The PDK used here is ASAP7 with modified .lib files: the timing, capacitance and power values were changed, while the .lef, .gds and wire RC files are unchanged. All results below are for the modified .lib, and differ from what the original PDK gives.

==> config.mk <==
export PLATFORM = asap7
export DESIGN_NAME = key_digit_entry
export DESIGN_NICKNAME = d
export VERILOG_FILES = /design/src/rtl/key_pkg.sv /design/src/rtl/key_classify.sv /design/src/rtl/key_digit_entry.sv
export SDC_FILE = /design/constraint.sdc
export NUM_CORES = 1
export LEC_CHECK = 0
export ABC_AREA = 0
export BUFFER_PORTS_ARGS = -buffer_cell BUFx4_ASAP7_75t_R
export CAP_MARGIN = 25
export CORE_MARGIN = 0.5
export CORE_UTILIZATION = 35
export CORNER = TC
export CTS_BUF_LIST = BUFx4_ASAP7_75t_R
export DETAILED_ROUTE_END_ITERATION = 7
export GPL_TIMING_DRIVEN = 0
export HOLD_SLACK_MARGIN = 6.0
export SLEW_MARGIN = 5
export SYNTH_ARGS = -nofsm -noshare
export SYNTH_HDL_FRONTEND = slang
export SYNTH_SLANG_ARGS = --single-unit
export TC_NLDM_LIB_FILES = /design/modified/asap7sc7p5t_AO_RVT_TT_nldm_211120.lib /design/modified/asap7sc7p5t_INVBUF_RVT_TT_nldm_220122.lib /design/modified/asap7sc7p5t_OA_RVT_TT_nldm_211120.lib /design/modified/asap7sc7p5t_SIMPLE_RVT_TT_nldm_211120.lib /design/modified/asap7sc7p5t_SEQ_RVT_TT_nldm_220123.lib
==> constraint.sdc <==
# times in ps, capacitances in fF
create_clock -name clk -period 600 [get_ports clk]
set_input_delay 60 -clock clk [delete_from_list [all_inputs] [get_ports clk]]
set_output_delay 60 -clock clk [all_outputs]
set_load 0.5 [all_outputs]
==> src/rtl/key_pkg.sv <==
// Shared scan-code constants, key classes and entry states for the numeric entry path.
// Keypad codes are only decoded when KEY_DIGIT_KEYPAD_EN is defined.
package key_pkg;

    localparam logic [8:0] SC_0     = 9'h045;
    localparam logic [8:0] SC_1     = 9'h016;
    localparam logic [8:0] SC_2     = 9'h01E;
    localparam logic [8:0] SC_3     = 9'h026;
    localparam logic [8:0] SC_4     = 9'h025;
    localparam logic [8:0] SC_5     = 9'h02E;
    localparam logic [8:0] SC_6     = 9'h036;
    localparam logic [8:0] SC_7     = 9'h03D;
    localparam logic [8:0] SC_8     = 9'h03E;
    localparam logic [8:0] SC_9     = 9'h046;
    localparam logic [8:0] SC_BKSP  = 9'h066;
    localparam logic [8:0] SC_ENTER = 9'h05A;
    localparam logic [8:0] SC_ESC   = 9'h076;

    localparam logic [8:0] KP_0     = 9'h070;
    localparam logic [8:0] KP_1     = 9'h069;
    localparam logic [8:0] KP_2     = 9'h072;
    localparam logic [8:0] KP_3     = 9'h07A;
    localparam logic [8:0] KP_4     = 9'h06B;
    localparam logic [8:0] KP_5     = 9'h073;
    localparam logic [8:0] KP_6     = 9'h074;
    localparam logic [8:0] KP_7     = 9'h06C;
    localparam logic [8:0] KP_8     = 9'h075;
    localparam logic [8:0] KP_9     = 9'h07D;
    localparam logic [8:0] KP_ENTER = 9'h15A;

    typedef enum logic [2:0] {
        KC_NONE  = 3'd0,
        KC_DIGIT = 3'd1,
        KC_BKSP  = 3'd2,
        KC_ENTER = 3'd3,
        KC_ESC   = 3'd4
    } key_class_e;

    typedef enum logic [1:0] {
        EMPTY = 2'd0,
        ENTRY = 2'd1,
        HOLD  = 2'd2
    } state_e;

endpackage

==> src/rtl/key_classify.sv <==
// Combinational scan-code classifier: last_change -> {key class, digit value}.
// Numeric keypad codes decode as digits/Enter only when KEY_DIGIT_KEYPAD_EN is defined.
module key_classify
    import key_pkg::*;
(
    input  logic [8:0]  i_code,
    output key_class_e  o_class,
    output logic [3:0]  o_digit
);

    // Map each recognised code to its class; anything else is KC_NONE.
    always_comb begin
        o_class = KC_NONE;
        o_digit = 4'd0;
        case (i_code)
            SC_0:     begin o_class = KC_DIGIT; o_digit = 4'd0; end
            SC_1:     begin o_class = KC_DIGIT; o_digit = 4'd1; end
            SC_2:     begin o_class = KC_DIGIT; o_digit = 4'd2; end
            SC_3:     begin o_class = KC_DIGIT; o_digit = 4'd3; end
            SC_4:     begin o_class = KC_DIGIT; o_digit = 4'd4; end
            SC_5:     begin o_class = KC_DIGIT; o_digit = 4'd5; end
            SC_6:     begin o_class = KC_DIGIT; o_digit = 4'd6; end
            SC_7:     begin o_class = KC_DIGIT; o_digit = 4'd7; end
            SC_8:     begin o_class = KC_DIGIT; o_digit = 4'd8; end
            SC_9:     begin o_class = KC_DIGIT; o_digit = 4'd9; end
            SC_BKSP:  o_class = KC_BKSP;
            SC_ENTER: o_class = KC_ENTER;
            SC_ESC:   o_class = KC_ESC;
`ifdef KEY_DIGIT_KEYPAD_EN
            KP_0:     begin o_class = KC_DIGIT; o_digit = 4'd0; end
            KP_1:     begin o_class = KC_DIGIT; o_digit = 4'd1; end
            KP_2:     begin o_class = KC_DIGIT; o_digit = 4'd2; end
            KP_3:     begin o_class = KC_DIGIT; o_digit = 4'd3; end
            KP_4:     begin o_class = KC_DIGIT; o_digit = 4'd4; end
            KP_5:     begin o_class = KC_DIGIT; o_digit = 4'd5; end
            KP_6:     begin o_class = KC_DIGIT; o_digit = 4'd6; end
            KP_7:     begin o_class = KC_DIGIT; o_digit = 4'd7; end
            KP_8:     begin o_class = KC_DIGIT; o_digit = 4'd8; end
            KP_9:     begin o_class = KC_DIGIT; o_digit = 4'd9; end
            KP_ENTER: o_class = KC_ENTER;
`endif
            default:  begin o_class = KC_NONE; o_digit = 4'd0; end
        endcase
    end

endmodule

==> src/rtl/key_digit_entry.sv <==
// Multi-digit BCD entry buffer with Backspace/Esc/Enter and a valid/ready commit port.
// Build with KEY_DIGIT_KEYPAD_EN defined to also accept numeric keypad codes.
module key_digit_entry
    import key_pkg::*;
#(
    parameter int DIGITS        = 4,
    parameter bit CLR_ON_COMMIT = 1'b1
) (
    input  logic                  clk,
    input  logic                  reset,
    input  logic [8:0]            last_change,
    input  logic                  key_event,
    output logic [4*DIGITS-1:0]   entry_bcd,
    output logic [3:0]            entry_len,
    output logic [4*DIGITS-1:0]   out_bcd,
    output logic                  out_valid,
    input  logic                  out_ready,
    output logic                  overflow
);

    localparam int         W       = 4 * DIGITS;
    localparam logic [3:0] LEN_MAX = 4'(DIGITS);

    key_class_e     w_class;
    logic [3:0]     w_digit;
    logic           w_xfer;

    state_e         r_state, w_state_nxt;
    logic [W-1:0]   r_entry, w_entry_nxt;
    logic [3:0]     r_len,   w_len_nxt;
    logic [W-1:0]   r_out,   w_out_nxt;
    logic           r_valid, w_valid_nxt;
    logic           r_ovf,   w_ovf_nxt;

    key_classify u_classify (
        .i_code  (last_change),
        .o_class (w_class),
        .o_digit (w_digit)
    );

    assign w_xfer = r_valid & out_ready;

    // Next-state: edit the entry on a key event, then let a handshake retire out_valid.
    always_comb begin
        w_entry_nxt = r_entry;
        w_len_nxt   = r_len;
        w_out_nxt   = r_out;
        w_valid_nxt = r_valid;
        w_ovf_nxt   = r_ovf;
        w_state_nxt = r_state;
        if (key_event) begin
            case (w_class)
                KC_DIGIT: begin
                    if (r_len < LEN_MAX) begin
                        w_entry_nxt = (r_entry << 3'd4) | W'(w_digit);
                        w_len_nxt   = r_len + 4'd1;
                    end else begin
                        w_ovf_nxt   = 1'b1;
                    end
                end
                KC_BKSP: begin
                    if (r_len != 4'd0) begin
                        w_entry_nxt = r_entry >> 3'd4;
                        w_len_nxt   = r_len - 4'd1;
                    end else begin
                        w_entry_nxt = r_entry;
                    end
                end
                KC_ESC: begin
                    w_entry_nxt = '0;
                    w_len_nxt   = 4'd0;
                    w_ovf_nxt   = 1'b0;
                end
                KC_ENTER: begin
                    // Only ENTRY commits: EMPTY has nothing to send, HOLD must not overwrite.
                    if (r_state == ENTRY) begin
                        w_out_nxt   = r_entry;
                        w_valid_nxt = 1'b1;
                        if (CLR_ON_COMMIT) begin
                            w_entry_nxt = '0;
                            w_len_nxt   = 4'd0;
                        end else begin
                            w_entry_nxt = r_entry;
                        end
                    end else begin
                        w_valid_nxt = r_valid;
                    end
                end
                default: begin
                    w_entry_nxt = r_entry;
                end
            endcase
        end else begin
            w_entry_nxt = r_entry;
        end

        if (w_xfer) begin
            w_valid_nxt = 1'b0;
        end else begin
            w_out_nxt = w_out_nxt;
        end

        if (w_valid_nxt) begin
            w_state_nxt = HOLD;
        end else if (w_len_nxt == 4'd0) begin
            w_state_nxt = EMPTY;
        end else begin
            w_state_nxt = ENTRY;
        end
    end

    // State and datapath registers.
    always_ff @(posedge clk or negedge reset) begin
        if (!reset) begin
            r_state <= EMPTY;
            r_entry <= '0;
            r_len   <= 4'd0;
            r_out   <= '0;
            r_valid <= 1'b0;
            r_ovf   <= 1'b0;
        end else begin
            r_state <= w_state_nxt;
            r_entry <= w_entry_nxt;
            r_len   <= w_len_nxt;
            r_out   <= w_out_nxt;
            r_valid <= w_valid_nxt;
            r_ovf   <= w_ovf_nxt;
        end
    end

    assign entry_bcd = r_entry;
    assign entry_len = r_len;
    assign out_bcd   = r_out;
    assign out_valid = r_valid;
    assign overflow  = r_ovf;

endmodule

==> asap7_excerpts/config.mk <==
# From asap7/config.mk (excerpt)
# The design's config.mk overrides what is set with ?=.
export DONT_USE_CELLS          = *x1p*_ASAP7* *xp*_ASAP7*
export DONT_USE_CELLS          += SDF* ICG*
export IO_PLACER_H             ?= M4
export IO_PLACER_V             ?= M5
export MIN_ROUTING_LAYER       ?= M2
export MIN_CLK_ROUTING_LAYER   ?= M4
export MAX_ROUTING_LAYER       ?= M7
==> asap7_excerpts/tech.lef <==
# From asap7/lef/asap7_tech_1x_201209.lef (excerpt)
LAYER M2
  TYPE ROUTING ;
  DIRECTION HORIZONTAL ;
  WIDTH 0.018 ;
  PITCH 0.045 0.036 ;
END M2
LAYER M3
  TYPE ROUTING ;
  DIRECTION VERTICAL ;
  PITCH 0.036 ;
  WIDTH 0.018 ;
END M3
LAYER M4
  TYPE ROUTING ;
  DIRECTION HORIZONTAL ;
  PITCH 0.048 ;
  WIDTH 0.024 ;
END M4
LAYER M5
  TYPE ROUTING ;
  DIRECTION VERTICAL ;
  PITCH 0.048 ;
  WIDTH 0.024 ;
END M5
LAYER M6
  TYPE ROUTING ;
  DIRECTION HORIZONTAL ;
  PITCH 0.064 ;
  WIDTH 0.032 ;
END M6
LAYER M7
  TYPE ROUTING ;
  DIRECTION VERTICAL ;
  PITCH 0.064 ;
  WIDTH 0.032 ;
  TYPE ROUTING ;
  DIRECTION VERTICAL ;
END M7
# From asap7/lef/asap7sc7p5t_28_R_1x_220121a.lef (excerpt)
SITE asap7sc7p5t
  CLASS CORE ;
  SIZE 0.054 BY 0.270 ;
END asap7sc7p5t
==> asap7_excerpts/setRC.tcl <==
# From asap7/setRC.tcl (excerpt)
# Resistance in kohm and capacitance in fF, per um of wire. Final timing uses extracted values instead.
set_layer_rc -layer M2 -resistance 4.62311E-02 -capacitance 1.84542E-01
set_layer_rc -layer M3 -resistance 3.63251E-02 -capacitance 1.53955E-01
set_layer_rc -layer M4 -resistance 2.03083E-02 -capacitance 1.89434E-01
set_layer_rc -layer M5 -resistance 1.93005E-02 -capacitance 1.71593E-01
set_layer_rc -layer M6 -resistance 1.18619E-02 -capacitance 1.76146E-01
set_layer_rc -layer M7 -resistance 1.25311E-02 -capacitance 1.47030E-01
set_wire_rc -signal -resistance 3.23151E-02 -capacitance 1.73323E-01
set_wire_rc -clock -resistance 5.13971E-02 -capacitance 1.44549E-01
==> asap7_excerpts/modified/cells.lib <==
/* Modified .lib (not the original ASAP7 values) */
/* Excerpt of the modified library that the flow read. Cells: for some kinds of gate, the type with
   the most total area after synthesis of the first run. It also covers part of the worst setup path
   after synthesis of the first run. Some of that path's arcs have their delay table, with only the
   index points near the path's slews and loads. Where several tables fit an arc's edges, the
   slowest sets its delay; tables that set no delay on this path are left out. The other tables are
   samples, cut to their first index points. Units and nominal conditions, the same in each file,
   are given once. Other cells, attributes and tables are omitted. */
/* /design/modified/asap7sc7p5t_AO_RVT_TT_nldm_211120.lib (modified) */
library (asap7sc7p5t_AO_RVT_TT_nldm_211120) {
  delay_model : table_lookup;
  capacitive_load_unit (1,ff);
  leakage_power_unit : "1pW";
  time_unit : "1ps";
  voltage_unit : "1V";
  nom_voltage : 0.7;
  lu_table_template (delay_template_7x7_x1) {
    variable_1 : input_net_transition;
    variable_2 : total_output_net_capacitance;
  }
  cell (AO32x1_ASAP7_75t_R) {
    area : 0.11664;
    leakage_power () {
      value : 79.6952;
    }
    pin (Y) {
      direction : output;
      function : "(A1 * A2 * A3) + (B1 * B2)";
    }
    pin (A1) {
      direction : input;
      capacitance : 0.587807;
      rise_capacitance : 0.583258;
      fall_capacitance : 0.587807;
    }
    pin (A2) {
      direction : input;
      capacitance : 0.48774;
      rise_capacitance : 0.48774;
      fall_capacitance : 0.483423;
    }
    pin (A3) {
      direction : input;
      capacitance : 0.544433;
      rise_capacitance : 0.544433;
      fall_capacitance : 0.53943;
    }
    pin (B1) {
      direction : input;
      capacitance : 0.51837;
      rise_capacitance : 0.51837;
      fall_capacitance : 0.518353;
    }
    pin (B2) {
      direction : input;
      capacitance : 0.469326;
      rise_capacitance : 0.469326;
      fall_capacitance : 0.462705;
    }
  }
  cell (AOI221x1_ASAP7_75t_R) {
    area : 0.20412;
    pin (Y) {
      direction : output;
      function : "(!A1 * !B1 * !C) + (!A1 * !B2 * !C) + (!A2 * !B1 * !C) + (!A2 * !B2 * !C)";
      timing () {
        related_pin : "A2";
        timing_sense : negative_unate;
        timing_type : combinational;
        when : "(A1 * B1 * !B2 * !C)";
        cell_rise (delay_template_7x7_x1) {
          index_1 ("20, 40");
          index_2 ("5.76, 11.52");
          values ( \
            "81.6069, 138.797", \
            "88.8292, 146.041" \
          );
        }
      }
    }
    pin (A1) {
      direction : input;
      capacitance : 1.03226;
      rise_capacitance : 1.01272;
      fall_capacitance : 1.03226;
    }
    pin (A2) {
      direction : input;
      capacitance : 0.977491;
      rise_capacitance : 0.967341;
      fall_capacitance : 0.977491;
    }
    pin (B1) {
      direction : input;
      capacitance : 1.03189;
      rise_capacitance : 1.01734;
      fall_capacitance : 1.03189;
    }
    pin (B2) {
      direction : input;
      capacitance : 0.984093;
      rise_capacitance : 0.976833;
      fall_capacitance : 0.984093;
    }
    pin (C) {
      direction : input;
      capacitance : 1.01703;
      rise_capacitance : 1.01703;
      fall_capacitance : 1.01617;
    }
  }
}
/* /design/modified/asap7sc7p5t_INVBUF_RVT_TT_nldm_220122.lib (modified) */
library (asap7sc7p5t_INVBUF_RVT_TT_nldm_211120) {
  lu_table_template (delay_template_7x7_x1) {
    variable_1 : input_net_transition;
    variable_2 : total_output_net_capacitance;
  }
  cell (BUFx2_ASAP7_75t_R) {
    area : 0.0729;
    leakage_power () {
      value : 69.5773;
    }
    pin (Y) {
      direction : output;
      function : "A";
    }
    pin (A) {
      direction : input;
      capacitance : 0.432766;
      rise_capacitance : 0.432766;
      fall_capacitance : 0.432726;
    }
  }
  cell (BUFx3_ASAP7_75t_R) {
    area : 0.08748;
    pin (Y) {
      direction : output;
      function : "A";
      timing () {
        related_pin : "A";
        timing_sense : positive_unate;
        timing_type : combinational;
        cell_rise (delay_template_7x7_x1) {
          index_1 ("10, 20, 40");
          index_2 ("5.76, 11.52");
          values ( \
            "32.9733, 43.9332", \
            "37.4758, 48.3181", \
            "44.938, 55.9169" \
          );
        }
      }
    }
    pin (A) {
      direction : input;
      capacitance : 0.509968;
      rise_capacitance : 0.509968;
      fall_capacitance : 0.509948;
    }
  }
  cell (INVx1_ASAP7_75t_R) {
    area : 0.04374;
    leakage_power () {
      value : 21.9983;
    }
    pin (Y) {
      direction : output;
      function : "!A";
    }
    pin (A) {
      direction : input;
      capacitance : 0.60133;
      rise_capacitance : 0.60133;
      fall_capacitance : 0.601058;
    }
  }
  cell (INVx3_ASAP7_75t_R) {
    area : 0.0729;
    pin (Y) {
      direction : output;
      function : "!A";
      timing () {
        related_pin : "A";
        timing_sense : negative_unate;
        timing_type : combinational;
        cell_rise (delay_template_7x7_x1) {
          index_1 ("40, 80");
          index_2 ("2.88, 5.76, 11.52");
          values ( \
            "27.332, 37.127, 51.6819", \
            "36.9549, 50.4158, 70.6346" \
          );
        }
      }
    }
    pin (A) {
      direction : input;
      capacitance : 1.71385;
      rise_capacitance : 1.71277;
      fall_capacitance : 1.71385;
    }
  }
}
/* /design/modified/asap7sc7p5t_OA_RVT_TT_nldm_211120.lib (modified) */
library (asap7sc7p5t_OA_RVT_TT_nldm_211120) {
  lu_table_template (delay_template_7x7_x1) {
    variable_1 : input_net_transition;
    variable_2 : total_output_net_capacitance;
  }
  power_lut_template (power_template_7x7_x1) {
    variable_1 : input_transition_time;
    variable_2 : total_output_net_capacitance;
  }
  cell (OA21x2_ASAP7_75t_R) {
    area : 0.10206;
    leakage_power () {
      value : 87.1328;
    }
    pin (Y) {
      direction : output;
      function : "(A1 * B) + (A2 * B)";
      timing () {
        related_pin : "A2";
        timing_sense : positive_unate;
        timing_type : combinational;
        cell_rise (delay_template_7x7_x1) {
          index_1 ("20, 40");
          index_2 ("1.44, 2.88");
          values ( \
            "41.6353, 47.7896", \
            "50.5601, 56.7987" \
          );
        }
      }
      internal_power () {
        related_pin : "B";
        when : "(!A1 * A2)";
        rise_power (power_template_7x7_x1) {
          index_1 ("5, 10");
          index_2 ("1.44, 2.88");
          values ( \
            "0.296923, 0.311272", \
            "0.290593, 0.304509" \
          );
        }
      }
    }
    pin (A1) {
      direction : input;
      capacitance : 0.465935;
      rise_capacitance : 0.459602;
      fall_capacitance : 0.465935;
    }
    pin (A2) {
      direction : input;
      capacitance : 0.491308;
      rise_capacitance : 0.490496;
      fall_capacitance : 0.491308;
    }
    pin (B) {
      direction : input;
      capacitance : 0.481029;
      rise_capacitance : 0.481029;
      fall_capacitance : 0.474693;
    }
  }
}
/* /design/modified/asap7sc7p5t_SIMPLE_RVT_TT_nldm_211120.lib (modified) */
library (asap7sc7p5t_SIMPLE_RVT_TT_nldm_211120) {
  lu_table_template (delay_template_7x7_x1) {
    variable_1 : input_net_transition;
    variable_2 : total_output_net_capacitance;
  }
  power_lut_template (power_template_7x7_x1) {
    variable_1 : input_transition_time;
    variable_2 : total_output_net_capacitance;
  }
  cell (AND3x1_ASAP7_75t_R) {
    area : 0.08748;
    leakage_power () {
      value : 48.3648;
    }
    pin (Y) {
      direction : output;
      function : "(A * B * C)";
      timing () {
        related_pin : "A";
        timing_sense : positive_unate;
        timing_type : combinational;
        cell_rise (delay_template_7x7_x1) {
          index_1 ("5, 10, 20");
          index_2 ("0.72, 1.44");
          values ( \
            "40.0829, 47.0046", \
            "42.4542, 49.4625", \
            "47.6991, 54.506" \
          );
        }
      }
    }
    pin (A) {
      direction : input;
      capacitance : 0.660526;
      rise_capacitance : 0.659794;
      fall_capacitance : 0.660526;
    }
    pin (B) {
      direction : input;
      capacitance : 0.619377;
      rise_capacitance : 0.619377;
      fall_capacitance : 0.606033;
    }
    pin (C) {
      direction : input;
      capacitance : 0.618565;
      rise_capacitance : 0.618565;
      fall_capacitance : 0.60399;
    }
  }
  cell (NAND2x1_ASAP7_75t_R) {
    area : 0.08748;
    leakage_power () {
      value : 40.1436;
    }
    pin (Y) {
      direction : output;
      function : "(!A) + (!B)";
      timing () {
        related_pin : "A";
        timing_sense : negative_unate;
        timing_type : combinational;
        cell_rise (delay_template_7x7_x1) {
          index_1 ("5, 10, 20");
          index_2 ("0.72, 1.44");
          values ( \
            "16.7071, 21.4795", \
            "19.4689, 24.3979", \
            "25.3586, 30.1947" \
          );
        }
      }
      internal_power () {
        related_pin : "B";
        rise_power (power_template_7x7_x1) {
          index_1 ("5, 10, 20");
          index_2 ("0.72, 1.44, 2.88");
          values ( \
            "0.205529, 0.213704, 0.220326", \
            "0.197443, 0.203849, 0.211258", \
            "0.189444, 0.194318, 0.201701" \
          );
        }
      }
    }
    pin (A) {
      direction : input;
      capacitance : 0.802048;
      rise_capacitance : 0.802048;
      fall_capacitance : 0.772717;
    }
    pin (B) {
      direction : input;
      capacitance : 0.802168;
      rise_capacitance : 0.800963;
      fall_capacitance : 0.802168;
    }
  }
  cell (NOR2x1_ASAP7_75t_R) {
    area : 0.08748;
    leakage_power () {
      value : 34.4664;
    }
    pin (Y) {
      direction : output;
      function : "(!A * !B)";
      timing () {
        related_pin : "A";
        timing_sense : negative_unate;
        timing_type : combinational;
        cell_fall (delay_template_7x7_x1) {
          index_1 ("20, 40");
          index_2 ("0.72, 1.44, 2.88");
          values ( \
            "25.6827, 30.8824, 40.0387", \
            "34.0453, 41.341, 52.7622" \
          );
        }
      }
    }
    pin (A) {
      direction : input;
      capacitance : 1.14155;
      rise_capacitance : 1.09867;
      fall_capacitance : 1.14155;
    }
    pin (B) {
      direction : input;
      capacitance : 1.15959;
      rise_capacitance : 1.15959;
      fall_capacitance : 1.15677;
    }
  }
  cell (OR2x2_ASAP7_75t_R) {
    area : 0.08748;
    leakage_power () {
      value : 61.5763;
    }
    pin (Y) {
      direction : output;
      function : "(A) + (B)";
    }
    pin (A) {
      direction : input;
      capacitance : 0.430709;
      rise_capacitance : 0.421139;
      fall_capacitance : 0.430709;
    }
    pin (B) {
      direction : input;
      capacitance : 0.442649;
      rise_capacitance : 0.442649;
      fall_capacitance : 0.441625;
    }
  }
  cell (OR4x2_ASAP7_75t_R) {
    area : 0.11664;
    pin (Y) {
      direction : output;
      function : "(A) + (B) + (C) + (D)";
      timing () {
        related_pin : "B";
        timing_sense : positive_unate;
        timing_type : combinational;
        cell_fall (delay_template_7x7_x1) {
          index_1 ("80, 160, 320");
          index_2 ("2.88, 5.76");
          values ( \
            "89.4099, 99.8013", \
            "108.248, 119.063", \
            "137.421, 148.922" \
          );
        }
      }
    }
    pin (A) {
      direction : input;
      capacitance : 0.505114;
      rise_capacitance : 0.505114;
      fall_capacitance : 0.504251;
    }
    pin (B) {
      direction : input;
      capacitance : 0.46884;
      rise_capacitance : 0.458879;
      fall_capacitance : 0.46884;
    }
    pin (C) {
      direction : input;
      capacitance : 0.466075;
      rise_capacitance : 0.456403;
      fall_capacitance : 0.466075;
    }
    pin (D) {
      direction : input;
      capacitance : 0.480877;
      rise_capacitance : 0.47042;
      fall_capacitance : 0.480877;
    }
  }
  cell (TIEHIx1_ASAP7_75t_R) {
    area : 0.04374;
    leakage_power () {
      value : 0.377038;
    }
    pin (H) {
      direction : output;
      function : "1";
    }
  }
  cell (XOR2x2_ASAP7_75t_R) {
    area : 0.16038;
    leakage_power () {
      value : 174.685;
    }
    pin (Y) {
      direction : output;
      function : "(A * !B) + (!A * B)";
      timing () {
        related_pin : "A";
        timing_sense : positive_unate;
        timing_type : combinational;
        when : "!B";
        cell_rise (delay_template_7x7_x1) {
          index_1 ("5, 10, 20");
          index_2 ("1.44, 2.88");
          values ( \
            "44.5708, 52.1298", \
            "46.9049, 54.4587", \
            "51.2327, 58.7514" \
          );
        }
      }
    }
    pin (A) {
      direction : input;
      capacitance : 0.755086;
      rise_capacitance : 0.688101;
      fall_capacitance : 0.755086;
    }
    pin (B) {
      direction : input;
      capacitance : 0.797065;
      rise_capacitance : 0.797065;
      fall_capacitance : 0.790756;
    }
  }
}
/* /design/modified/asap7sc7p5t_SEQ_RVT_TT_nldm_220123.lib (modified) */
library (asap7sc7p5t_SEQ_RVT_TT_nldm_220123) {
  lu_table_template (delay_template_7x7) {
    variable_1 : input_net_transition;
    variable_2 : total_output_net_capacitance;
  }
  power_lut_template (passive_power_template_7x1) {
    variable_1 : input_transition_time;
  }
  cell (DFFASRHQNx1_ASAP7_75t_R) {
    area : 0.37908;
    leakage_power () {
      value : 178.904;
    }
    pin (QN) {
      direction : output;
      function : "IQN";
      timing () {
        related_pin : "CLK";
        timing_sense : non_unate;
        timing_type : rising_edge;
        cell_rise (delay_template_7x7) {
          index_1 ("5, 10");
          index_2 ("0.72, 1.44, 2.88");
          values ( \
            "64.6204, 71.1555, 81.902", \
            "66.7935, 73.3265, 84.0803" \
          );
        }
      }
    }
    pin (CLK) {
      direction : input;
      capacitance : 0.518447;
      rise_capacitance : 0.518447;
      fall_capacitance : 0.516428;
      internal_power () {
        when : "(!D * !RESETN * !SETN * !QN)";
        rise_power (passive_power_template_7x1) {
          index_1 ("5, 10, 20");
          values ( \
            "0.38984, 0.385598, 0.378473" \
          );
        }
      }
    }
    pin (D) {
      direction : input;
      capacitance : 0.62908;
      rise_capacitance : 0.62908;
      fall_capacitance : 0.625806;
    }
    pin (RESETN) {
      direction : input;
      capacitance : 0.828565;
      rise_capacitance : 0.828565;
      fall_capacitance : 0.825803;
    }
    pin (SETN) {
      direction : input;
      capacitance : 1.20898;
      rise_capacitance : 1.20651;
      fall_capacitance : 1.20898;
    }
    ff (IQN,IQNN) {
      clear : "!SETN";
      clocked_on : "CLK";
      next_state : "!D";
      preset : "!RESETN";
    }
  }
}
# results with the modified .lib
; Yosys cells after proc, flatten, opt, wreduce, memory -nomap -nowiden
; Cells that the tools add are included.
[word_totals]
ff_bits = 40
inputBits = 13
output_inout_bits = 38
wordCells = 60
[op_classes]
n_addsub = 2
eq_ne = 22
bitwise = 2
magnitude_cmp = 1
muxes = 19
reduce_logical = 8
[op_table]
columns = operator, n
row1 = $pmux W16 S4, 1
row2 = $eq A9 B6 Y1 const B, 6
row3 = $mux W16, 3
row4 = $eq A9 B7 Y1 const B, 5
row5 = $pmux W4 S9, 1
row6 = $eq A9 B5 Y1 const B, 2
row7 = $mux W4, 4
row8 = $or A16 B4 Y16, 1
row9 = $pmux W4 S4, 1
row10 = $pmux W3 S4, 1
row11 = $reduce_or A10 Y1, 1
row12 = $ne A2 B2 Y1 const B, 4
row13 = $reduce_bool A4 Y1, 2
row14 = $eq A3 B2 Y1 const B, 2
row15 = $mux W1, 6
row16 = $reduce_and A3 Y1, 2
row17 = $reduce_and A5 Y1, 1
row18 = $add A4 B1 Y4 const B, 1
row19 = $logic_not A4 Y1, 1
row20 = $lt A4 B3 Y1 const B, 1
row21 = $sub A4 B1 Y4 const B, 1
row22 = $eq A3 B1 Y1 const B, 1
row23 = $eq A3 B3 Y1 const B, 1
row24 = $eq A2 B1 Y1 const B, 1
row25 = other kinds (4), 4

; Longest topological paths before layout
; Gate-level depths: netlist of the first run.
[depth]
word_depth = 9
depth_mapped = 11
mapped_depth_nobuf = 8

; Modules after synthesis
; A second synthesis of the first run with hierarchy kept.
[unflattened]
cells_unflattened = 268
area_unflattened_um2 = 35.561
[by_module_without_submodules]
columns = module, cells_per_inst, area_per_inst_um2, n_inst, seq_area_each_um2
row1 = key_digit_entry, 220, 30.968, 1, 14.784
row2 = key_classify, 48, 4.593, 1, 0.000

; Least setup slack after synthesis of the first run
; Ideal clock, no wire load.
[synth_timing]
kind = input to register
startpoint = in last_change[4]
endpoint = reg r_entry[10] (netlist: entry_bcd[10])
arrival_time_ps = 593.7
path_stages = 10
t_required_ps = 569.0
setup_slack_ps = -24.7
n_path_buf = 2
setup_ps = 31.0
path_cell_list = BUFx4f INVx4 NOR2x1 AO32x2 AOI221x1 AOI22x1 OR4x2 INVx3 BUFx3 OA21x2
[synth_between]
elab_chain_cells = 6
word_cells_on_any_way = 25
cone_classes = eq/ne: 20 / mux: 2 / reduce/logical: 3
[synth_lines]
columns = element, line_no
row1 = start: declaration, key_digit_entry.sv:11  ; input logic [8:0] last_change,
row2 = "$eq A9 B7 Y1, or another cell as far along", key_classify.sv:15  ; case (i_code)
row3 = $reduce_or A10 Y1 (no line), n/a
row4 = $pmux W3 S4 *, key_classify.sv:15
row5 = "$eq A3 B2 Y1, or another cell as far along", key_digit_entry.sv:52  ; case (w_class)
row6 = $reduce_bool A4 Y1 (no line) / $ne A2 B2 Y1 (equally long branches), n/a
row7 = $reduce_and A5 Y1 (no line), n/a
row8 = end signal: assignment, key_digit_entry.sv:123  ; r_entry <= w_entry_nxt;
row9 = end: declaration, key_digit_entry.sv:29  ; logic [W-1:0] r_entry, w_entry_nxt;
; Every way passes the cells marked *; elsewhere a longest branch is shown, timed or not.
; A chain may end at the register's enable or synchronous reset.

; Worst setup path in the final report of the first run
[layout_timing]
startpoint = in last_change[5]
endpoint = reg r_entry[3] (netlist: entry_bcd[3])
[layout_between]
elab_chain_cells = 6
word_cells_on_any_way = 28
cone_classes = eq/ne: 20 / mux: 4 / bitwise: 1 / reduce/logical: 3
[layout_lines]
columns = element, line_no
row1 = "$eq A9 B7 Y1, or another cell as far along", key_classify.sv:15
row2 = $reduce_or A10 Y1 (no line), n/a
row3 = $pmux W3 S4, key_classify.sv:15
row4 = "$eq A3 B2 Y1, or another cell as far along", key_digit_entry.sv:52
row5 = $reduce_bool A4 Y1 (no line) / $ne A2 B2 Y1 (equally long branches), n/a
row6 = $reduce_and A5 Y1 (no line), n/a
; Several ways; a longest one is shown, not always the timed one. The select of a mux whose other input is x is not followed.

; Use of the excerpt's cells after synthesis of the first run
[synth_cell_usage]
columns = cell, n, total_area_um2
row1 = DFFASRHQNx1, 39, 14.784
row2 = OA21x2, 33, 3.368
row3 = NAND2x1, 26, 2.274
row4 = INVx1, 51, 2.231
row5 = AO32x1, 12, 1.400
row6 = OR2x2, 11, 0.962
row7 = BUFx2, 12, 0.875
row8 = AND3x1, 8, 0.700
row9 = BUFx3, 4, 0.350
row10 = NOR2x1, 3, 0.262
row11 = AOI221x1, 1, 0.204
row12 = XOR2x2, 1, 0.160
row13 = OR4x2, 1, 0.117
row14 = INVx3, 1, 0.073
row15 = TIEHIx1, 1, 0.044
row16 = other types (25), 61, 7.130
row17 = all cells, 265, 34.934

; Worst setup path after synthesis of the first run, arc by arc
; Ideal clock, no wire load.
[synth_launch]
kind = input to register
port_arrival_ps = 60.0
[synth_path_arcs]
columns = cell, pins, edges, input_slew_ps, output_load_fF, arc_delay_ps
row1 = BUFx4f, A->Y, fall->fall, 0.0, 5.66, 26.1
row2 = INVx4, A->Y, fall->rise, 19.6, 5.36, 22.9
row3 = NOR2x1, A->Y, rise->fall, 26.5, 1.21, 32.3
row4 = AO32x2, A3->Y, fall->fall, 32.9, 1.50, 76.9
row5 = AOI221x1, A2->Y, fall->rise, 25.7, 6.19, 87.9
row6 = AOI22x1, B2->Y, rise->fall, 151.3, 2.48, 72.8
row7 = OR4x2, B->Y, fall->fall, 88.9, 4.77, 98.3
row8 = INVx3, A->Y, fall->rise, 42.4, 3.45, 29.9
row9 = BUFx3, A->Y, rise->rise, 33.9, 6.14, 43.4
row10 = OA21x2, A2->Y, rise->rise, 31.4, 0.63, 43.2
[synth_path_end]
arrival_time_ps = 593.7
t_required_ps = 569.0
setup_slack_ps = -24.7

# results with the modified .lib
==> results of run 1 <==
[flip-flops by register name, summed over array words and instances, names as in the netlist]
register and cells:
r_state 2, entry_bcd 16, overflow 1, out_bcd 16
entry_len 4
[per-layer routing]
| metal | vias to the layer above | wire length [µm] | GRT usage [%] |
|---|---|---|---|
| M1 | 1047 | - | - |
| M2 | 1505 | 302 | 18.66 |
| M3 | 155 | 352 | 15.59 |
| M4 | 31 | 58 | 1.887 |
| M5 | 0 | 20 | 1.816 |
| M6 | 0 | 0 | 0 |
| M7 | - | 0 | 0 |
[worst paths after layout]
check | start | endpoint | slack, ps | cells after the start
max | last_change[5] | entry_bcd[3] | 39 | 10
min | reset | overflow | 20 | 2
max reg2reg | entry_len[3] | r_state[0] | 136 | 8
min reg2reg | entry_bcd[15] | entry_bcd[15] | 81 | 1
max in group asynchronous | reset | out_bcd[2] | 539 | 2
min in group clk | out_ready | r_state[1] | 31 | 3
[critical path: stages]
cell and delay (ps):
BUFx3 32, NOR2x1 35, AND5x1 98, OA21x2 77, INVx2 52, AO31x2 57
OR4x2 80, INVx3 39, BUFx6f 42, OA21x2 42
[cell usage after synthesis (2+ instances only)]
| library cell | instances | area [µm²] |
|---|---|---|
| OR4x1 | 3 | 0.3062 |
| DFFASRHQNx1 | 39 | 14.78 |
| AND5x1 | 6 | 0.6998 |
| AO32x1 | 12 | 1.400 |
| NOR2x1 | 3 | 0.2624 |
| AND4x2 | 2 | 0.2333 |
| INVx1 | 51 | 2.231 |
| AO21x1 | 7 | 0.6124 |
| OR5x1 | 2 | 0.2333 |
| BUFx2 | 12 | 0.8748 |
| OAI21x1 | 8 | 0.9331 |
| NAND2x1 | 26 | 2.274 |
| AND3x1 | 8 | 0.6998 |
| OA31x2 | 2 | 0.4374 |
| OR3x1 | 6 | 0.5249 |
| AND2x2 | 2 | 0.1750 |
| BUFx3 | 4 | 0.3499 |
| OA21x2 | 33 | 3.368 |
| OR2x2 | 11 | 0.9623 |
| OA211x2 | 4 | 0.4666 |
| AND4x1 | 5 | 0.5103 |
[layout make-up]
cell class / count / area share [%]
multi-input combinational: 154 / 36.60
sequential: 39 / 33.17
timing repair buffer: 49 / 11.19
inverter: 54 / 5.561
tap: 72 / 4.710
tie: 39 / 3.827
buffer: 17 / 3.173
clock buffer: 5 / 1.145
clock inverter: 3 / 0.6215
[repair_timing]
item | CTS | global route
endpoints found under the hold margin | 38 | 0
setup buffers | 0 | 3
setup endpoints to repair | 0 | 11
resized for setup | 0 | 0
hold buffers | 1 | 0
[cells by family after synthesis]
family	share of synthesized area [%]
other cells	0.1252
buf+inv	10.85
compound gates	24.58
flops	42.32
simple gates	21.66
xor+xnor	0.4591
[power by group through the flow]
stage                     clock network (mW)  registers (mW)  logic [mW]
final                                 0.0545           0.127       0.103
after global routing                  0.0577           0.128       0.107
after global placement                     0           0.130       0.102
after detailed placement                   0           0.130       0.102
after floorplan                            0           0.129      0.0607
after CTS                             0.0554           0.127       0.103
[layout by cell type, fill, tap and decap left out, types with 3 or more instances in the layout]
cell and instances:
BUFx4 50, INVx1 49, DFFASRHQNx1 39, TIEHIx1 39, OA21x2 33, NAND2x1 26, BUFx2 12, AO32x1 12
OR2x2 11, OAI21x1 8, AND3x1 8, AO21x1 7, BUFx3 6, AND5x1 6, OR3x1 6, AND4x1 5
OA211x2 4, NOR2x1 3, OR4x1 3, INVx2 3
==> metrics.txt, run 1 <==
DRC=0; clock-pin slew on the worst setup and hold paths=39 ps; LEAKAGE=19.30 nW; Fin Hold WS=19.75 ps; final worst-path cycle share=93.56%; RSZ-0062 raised after global routing=no; worst vdd ir=1.794 mV; largest net degree at the start of global routing=40; Worst Max-Slew Pin Slew=144.8 ps; CTS tree=built; share of layout cells above drive strength 1=38.89%; Yosys reg bits=39; Final Wtd Congestion=0.5287; All-Layer GR Usage=7.770%; register area=14.78 µm²; DP HPWL=548.7 µm; required time of the critical path=658 ps; port bufs=45; placed cell areas=43.39 µm²; Total Neg Setup Slack=0 ps; CP Max Fanout=10; # IOs=51; final WL=732 µm; Non-Filler Instances=432; register area share after synthesis=42.32%; max-slew violations=0; Max-slew headroom=54.74%; Initial Util=36.17%; global-route wire length before repair=1234 µm; Synth Instances=265; final setup fails=0; GRT Residual Overflow=0; root buf cell=BUFx4; Worst Setup Start Kind=input port; synthesized area per cell=0.1318 µm²; Top FF cell, synth=DFFASRHQNx1; Netlist cell types=40; initial DRC count=45; synthesized cell area=34.93 µm²; core area=96.58 µm²; TritonRoute pass-1 iters=2; Die Wd=10.99 µm; # clock sinks=39; post-route cell area=44.57 µm²; Sw Share=27.11%; PwrDens=6372 mW/mm²; num rows=36; switching power=0.07699 mW; pre-CTS setup slack=-83.71 ps; highest clock rate=1781 MHz; Via Count=2738; arrival time worst endpoint=619 ps; status=complete, no violations; Die Height=10.99 µm; Clock power frac=19.2%; fin util=46.15%; Routed WL per cell=1.694 µm; Internal Pwr Total=0.2070 mW; placed insts=420; Final Critical Period=561.4 ps; TritonCTS Buffers=5; Layout area overhead=27.59%; Filler cells=548; clk_skew=5.496 ps; Crit. End Element=register; Syn. warnings=1; CTS Buffer Depth=2; layout net count=372; Worst Setup Path Type=input port to register; Vias per Instance=6.338; Overall Power=0.2840 mW; asr flop ratio synth=100.0%; sequential share of power=44.7%; htree depth=2; Final Hold Viols=0; Die ar.=120.8 µm²; Hold Crit Class=input port to asynchronous set/reset pin; vias in the first global route=2635; fin worst setup slack=38.62 ps; Worst-Skew Late Latency=81 ps; Max-cap violations=0; Ant. Diodes=0; multi-input logic area=16.32 µm²; Comb power frac=36.1%; Routed Antenna Nets=0
No activity file was read; power rests on OpenSTA's default activity.
==> run 2, diff against run 1 <==
- CORE_MARGIN: 0.5 -> default
- CORE_UTILIZATION: 35 -> 52
- PLACE_DENSITY: default -> 0.79
# results with the modified .lib
==> run 2 against run 1 <==
Against the previous run:
- total power shrank 0.11%
- non-clock buffer count shrank 1
- clock skew shrank 0.28 ps
- routed wire length shrank 5.7%
- sequential power is essentially flat
- sequential cell count is the same
- worst setup slack gained 5.8 ps
- maximum frequency grew 1.1%
- die area shrank 14%
- register-to-register slack is essentially flat
==> metrics.txt, run 2 (synthesis results as in run 1) <==
status=complete, no violations (unchanged); # clock sinks=39 (unchanged); core area=66.05 µm² (was 96.58 µm²); root buf cell=BUFx4 (unchanged); Die Wd=10.20 µm (was 10.99 µm); final WL=690 µm (was 732 µm); port bufs=45 (unchanged); CP max stage delay=80 ps (was 98 ps); Die ar.=104.0 µm² (was 120.8 µm²); initial DRC count=43 (was 45); worst vdd ir=1.962 mV (was 1.794 mV); Crit. End Element=register (unchanged); CTS tree=built (unchanged); GRT Residual Overflow=0 (unchanged); CP Cell Sequence=BUFx4 > NOR2x2 > AND4x2 > AO32x2 > AOI221x1 > AO31x2 > OR4x2 > BUFx3 > OR3x1 > OAI21x1 (was BUFx3 > NOR2x1 > AND5x1 > OA21x2 > INVx2 > AO31x2 > OR4x2 > INVx3 > BUFx6f > OA21x2); M3 wire len=323 µm (was 352 µm); Routed Antenna Nets=0 (unchanged); DP HPWL=535 µm (was 548.7 µm); # IOs=51 (unchanged); LEAKAGE=19.09 nW (was 19.30 nW); Routed WL per cell=1.647 µm (was 1.694 µm); Layout area overhead=26.17% (was 27.59%); Initial Util=52.89% (was 36.17%); TritonCTS Buffers=5 (unchanged); share of layout cells above drive strength 1=38.72% (was 38.89%); Worst-Skew Late Latency=80 ps (was 81 ps); TritonRoute pass-1 iters=3 (was 2); multi-input logic area=16.32 µm² (unchanged); Total Neg Setup Slack=0 ps (unchanged); final worst-path cycle share=92.59% (was 93.56%); Worst Max-Slew Pin Slew=138.2 ps (was 144.8 ps); Ant. Diodes=0 (unchanged); M4 Routed Length=65 µm (was 58 µm); highest clock rate=1800 MHz (was 1781 MHz); required time of the critical path=653 ps (was 658 ps); Worst Setup Path Type=input port to register (unchanged); largest net degree at the start of global routing=40 (unchanged); htree depth=2 (unchanged); vias in the first global route=2545 (was 2635); Max-cap violations=0 (unchanged); final setup fails=0 (unchanged); PwrDens=6436 mW/mm² (was 6372 mW/mm²); Die Height=10.20 µm (was 10.99 µm); placed insts=408 (was 420); placed cell areas=43.04 µm² (was 43.39 µm²); post-route cell area=44.08 µm² (was 44.57 µm²); slowest stage cell, crit path=OR4x2 (was AND5x1); RSZ-0062 raised after global routing=no (unchanged); Hold Crit Class=input port to asynchronous set/reset pin (unchanged); Final Hold Viols=0 (unchanged); commonest non-fill, non-tap cells in the layout=51 x BUFx4, 49 x INVx1, 39 x DFFASRHQNx1, 39 x TIEHIx1, 33 x OA21x2 (was 50 x BUFx4, 49 x INVx1, 39 x DFFASRHQNx1, 39 x TIEHIx1, 33 x OA21x2); Final Wtd Congestion=0.5115 (was 0.5287); clk_skew=5.214 ps (was 5.496 ps); DRC=0 (unchanged); Max-slew headroom=56.81% (was 54.74%); num rows=30 (was 36); All-Layer GR Usage=8.722% (was 7.770%); layout net count=371 (was 372); global-route wire length before repair=1151 µm (was 1234 µm); WL M2=268 µm (was 302 µm); CTS Buffer Depth=2 (unchanged); register area=14.78 µm² (unchanged); Vias per Instance=6.401 (was 6.338); Non-Filler Instances=419 (was 432); max-slew violations=0 (unchanged); arrival time worst endpoint=609 ps (was 619 ps); clock-pin slew on the worst setup and hold paths=36 ps (was 39 ps); Worst Setup Start Kind=input port (unchanged); leading cell type in the layout, fill and taps excluded=BUFx4 (unchanged); Via Count=2682 (was 2738); CP Max Fanout=10 (unchanged); Filler cells=383 (was 548); Final Critical Period=555.5 ps (was 561.4 ps)
-- run 2: what timing repair did --
item	CTS	global route
endpoints found under the hold margin	39	0
resized for setup	0	0
setup buffers	0	2
setup endpoints to repair	0	12
hold buffers	1	0
-- run 2: final cells by class --
class                      count  area share [%]
multi-input combinational    154           37.02
sequential                    39           33.54
timing repair buffer          48           10.98
inverter                      54           5.624
tap                           60           3.970
tie                           39           3.870
buffer                        17           3.209
clock buffer                   6           1.389
clock inverter                 2          0.3970
-- run 2: worst max-delay path: cells and delay by family --
family,cells,cell delay (ps)
and+or+nand+nor,4,233
AOI/OAI and AO/OA,4,222
buffers and inverters,2,89
-- run 2: power by group --
group,switching (mW),internal (mW),leakage [nW]
Sequential,0.0120,0.115,3.92
Clock,0.0279,0.0268,0.453
Combinational,0.0341,0.0678,14.7
-- run 2: worst paths after layout --
| kind | cells past startpoint | start | endpoint | slack (ps) |
|---|---|---|---|---|
| hold reg to reg | 1 | entry_bcd[15] | entry_bcd[15] | 81 |
| max in group asynchronous | 2 | reset | entry_bcd[6] | 539 |
| setup reg to reg | 8 | entry_len[3] | r_state[0] | 137 |
| setup / recovery | 10 | last_change[0] | entry_bcd[12] | 44 |
| min in group clk | 3 | out_ready | r_state[1] | 33 |
| hold / removal | 2 | reset | entry_bcd[7] | 22 |
-- run 2: layer usage --
layer | track usage, % | part of all wire [%] | vias to the layer above
M1 | - | - | 1045
M2 | 20.13 | 39 | 1443
M3 | 17.09 | 47 | 157
M4 | 2.581 | 9.4 | 37
M5 | 2.939 | 4.6 | 0
M6 | 0 | 0 | 0
M7 | 0 | 0 | -
-- run 2: through the flow --
step / hold slack, ps / setup slack (ps) / power [mW] / utilization, %
finish: 22.18 / 44.47 / 0.2837 / 66.73
CTS: 24.22 / 6.295 / 0.2846 / 66.47
global route: 25.17 / 36.78 / 0.2927 / 66.73
floorplan: 33.33 / -0.4591 / 0.1894 / -
global placement: 82.51 / -78.62 / 0.2315 / 65.17
detailed placement: 83.55 / -82.18 / 0.2322 / 65.17
==> run 3, diff against run 2 <==
- CORE_ASPECT_RATIO: default -> 0.6
- PLACE_DENSITY: 0.79 -> 0.78
# results with the modified .lib
==> run 3 against run 2 <==
Against the previous run:
- routed wire length up 6.7%
- core utilization grew 0.27 points
- die area grew 1.0%
- sequential power hardly changed
- non-clock buffer count is 1 higher
- combinational power about the same
- first-iteration DRC count increased by 81%
- largest cell class unchanged
- highest routed layer unchanged
==> metrics.txt, run 3 (synthesis results as in run 1) <==
M3 wire len=321 µm (was 323 µm); Final Hold Viols=0 (unchanged); status=complete, no violations (unchanged); top sig layer=M5 (unchanged); largest net degree at the start of global routing=40 (unchanged); layout net count=372 (was 371); Via Count=2795 (was 2682); placed insts=394 (was 408); Initial Util=53.42% (was 52.89%); Hold Crit Class=input port to asynchronous set/reset pin (unchanged); RR Endpoint=r_state[0] (unchanged); arrival time worst endpoint=612 ps (was 609 ps); Comb power frac=36.0% (was 35.9%); Layout area overhead=25.42% (was 26.17%); pre-CTS setup slack=-79.87 ps (was -82.18 ps); num rows=23 (was 30); Routed WL per cell=1.813 µm (was 1.647 µm); Clock power frac=19.2% (was 19.3%); placed cell areas=42.63 µm² (was 43.04 µm²); fin worst setup slack=43.27 ps (was 44.47 ps); Max-cap violations=0 (unchanged); clock-pin slew on the worst setup and hold paths=38 ps (was 36 ps); TritonCTS Buffers=5 (unchanged); share of layout cells above drive strength 1=38.89% (was 38.72%); Worst Max-Slew Pin Slew=138.1 ps (was 138.2 ps); post-route cell area=43.81 µm² (was 44.08 µm²); R2R Path Start=entry_len[3] (unchanged); max-slew violations=0 (unchanged); sequential share of power=44.8% (about the same); CP max stage delay=100 ps (was 80 ps); Overall Power=0.2840 mW (was 0.2837 mW); worst vdd ir=3.994 mV (was 1.962 mV); Non-Filler Instances=406 (was 419); crit-path leading delay family=simple AND/OR/NAND/NOR gates (unchanged); PwrDens=6481 mW/mm² (was 6436 mW/mm²); htree depth=2 (unchanged); Crit. End Element=register (unchanged); DP HPWL=561.5 µm (was 535 µm); commonest non-fill, non-tap cells in the layout=50 x BUFx4, 49 x INVx1, 39 x DFFASRHQNx1, 39 x TIEHIx1, 33 x OA21x2 (was 51 x BUFx4, 49 x INVx1, 39 x DFFASRHQNx1, 39 x TIEHIx1, 33 x OA21x2); Final Critical Period=556.7 ps (was 555.5 ps); initial DRC count=78 (was 43); # clock sinks=39 (unchanged); Sw Share=27.10% (was 26.08%); most used cell, CP=BUFx3; Total Neg Setup Slack=0 ps (unchanged); slowest stage cell, crit path=AND5x1 (was OR4x2); Internal Pwr Total=0.2070 mW (was 0.2097 mW); CTS Buffer Depth=2 (unchanged); TritonRoute pass-1 iters=4 (was 3); fin util=67.00% (was 66.73%); Worst R2R Path Depth=8 (unchanged); Die Wd=12.58 µm (was 10.20 µm); Die ar.=105.0 µm² (was 104.0 µm²); GRT Residual Overflow=0 (unchanged); port bufs=45 (unchanged); required time of the critical path=655 ps (was 653 ps); final setup fails=0 (unchanged); final worst-path cycle share=92.79% (was 92.59%); vias in the first global route=2469 (was 2545); highest clock rate=1796 MHz (was 1800 MHz); LEAKAGE=19.30 nW (was 19.09 nW); Worst-Skew Late Latency=80 ps (about the same); M4 Routed Length=82 µm (was 65 µm); Worst Setup Start Kind=input port (unchanged); post_cts resized=0 (unchanged); clk_skew=4.872 ps (was 5.214 ps); CTS tree=built (unchanged); CP Cell Sequence=BUFx3 > NOR2x1 > AND5x1 > OA21x2 > INVx2 > AO31x2 > OR4x2 > BUFx3 > OR3x1 > OAI21x1 (was BUFx4 > NOR2x2 > AND4x2 > AO32x2 > AOI221x1 > AO31x2 > OR4x2 > BUFx3 > OR3x1 > OAI21x1); final WL=736 µm (was 690 µm); global-route wire length before repair=1186 µm (was 1151 µm); Die Height=8.349 µm (was 10.20 µm); Filler cells=373 (was 383); root buf cell=BUFx4 (unchanged); RSZ-0062 raised after global routing=no (unchanged); switching power=0.07697 mW (was 0.07397 mW); CP Buf/Inv Count=3 (was 2); Fin Hold WS=18.86 ps (was 22.18 ps); WL M2=316 µm (was 268 µm); # IOs=51 (unchanged); DRC=0 (unchanged); CP Max Fanout=10 (unchanged); FF-to-FF setup slack=142 ps (was 137 ps); Worst Setup Path Type=input port to register (unchanged); All-Layer GR Usage=8.666% (was 8.722%); leading cell type in the layout, fill and taps excluded=BUFx4 (unchanged); Vias per Instance=6.884 (was 6.401); Final Wtd Congestion=0.5851 (was 0.5115); Routed Antenna Nets=0 (unchanged); Max-slew headroom=56.85% (was 56.81%); core area=65.39 µm² (was 66.05 µm²); Ant. Diodes=0 (unchanged)
## run 3: cell types whose count changed in the layout (fill, tap and decap cells not counted), sizes merged
cell	change
INV	+1
## run 3: repair_timing
| action | in CTS | in global routing |
|---|---|---|
| setup endpoints to repair | 0 | 11 |
| endpoints found under the hold margin | 39 | 0 |
| setup buffers | 0 | 3 |
| hold buffers | 1 | 0 |
## run 3: cell type report
class | count | area (µm²) | area share (%)
clock inverter | 3 | 0.2770 | 0.6323
clock buffer | 5 | 0.5103 | 1.165
sequential | 39 | 14.78 | 33.74
multi-input combinational | 154 | 16.32 | 37.24
buffer | 17 | 1.414 | 3.228
tie | 39 | 1.706 | 3.894
timing repair buffer | 49 | 4.986 | 11.38
inverter | 54 | 2.479 | 5.657
tap | 46 | 1.341 | 3.062
## run 3: per-layer routing
metal	track usage [%]	vias to the layer above
M7	0	-
M6	0	0
M5	1.480	0
M4	3.119	27
M3	15.41	203
M2	22.38	1518
M1	-	1047
## run 3: how the worst max path moves through the flow
| stage | start | to | cells after the start |
|---|---|---|---|
| after floorplan | last_change[4] | entry_bcd[12] | 10 |
| after global placement | last_change[0] | entry_bcd[3] | 10 |
| after detailed placement | last_change[0] | entry_bcd[11] | 10 |
| after CTS | last_change[0] | entry_bcd[14] | 10 |
| after global routing | last_change[5] | entry_bcd[15] | 10 |
| final | last_change[5] | entry_bcd[14] | 10 |
## run 3: power groups by stage
stage / logic [mW] / registers, mW / clock network [mW]
2_1_floorplan: 0.0607 / 0.129 / 0
3_3_place_gp: 0.102 / 0.130 / 0
4_1_cts: 0.102 / 0.127 / 0.0550
5_1_grt: 0.107 / 0.128 / 0.0569
6_report: 0.102 / 0.127 / 0.0545
3_5_place_dp: 0.102 / 0.131 / 0
## run 3: worst register-to-register path, stage by stage (launching register included)
cell and delay (ps):
DFFASRHQNx1 75, BUFx2 45, INVx1 34, AND5x1 84, OAI21x1 21, OA21x2 41, AO21x1 49, NAND3x1 37
OA31x2 55
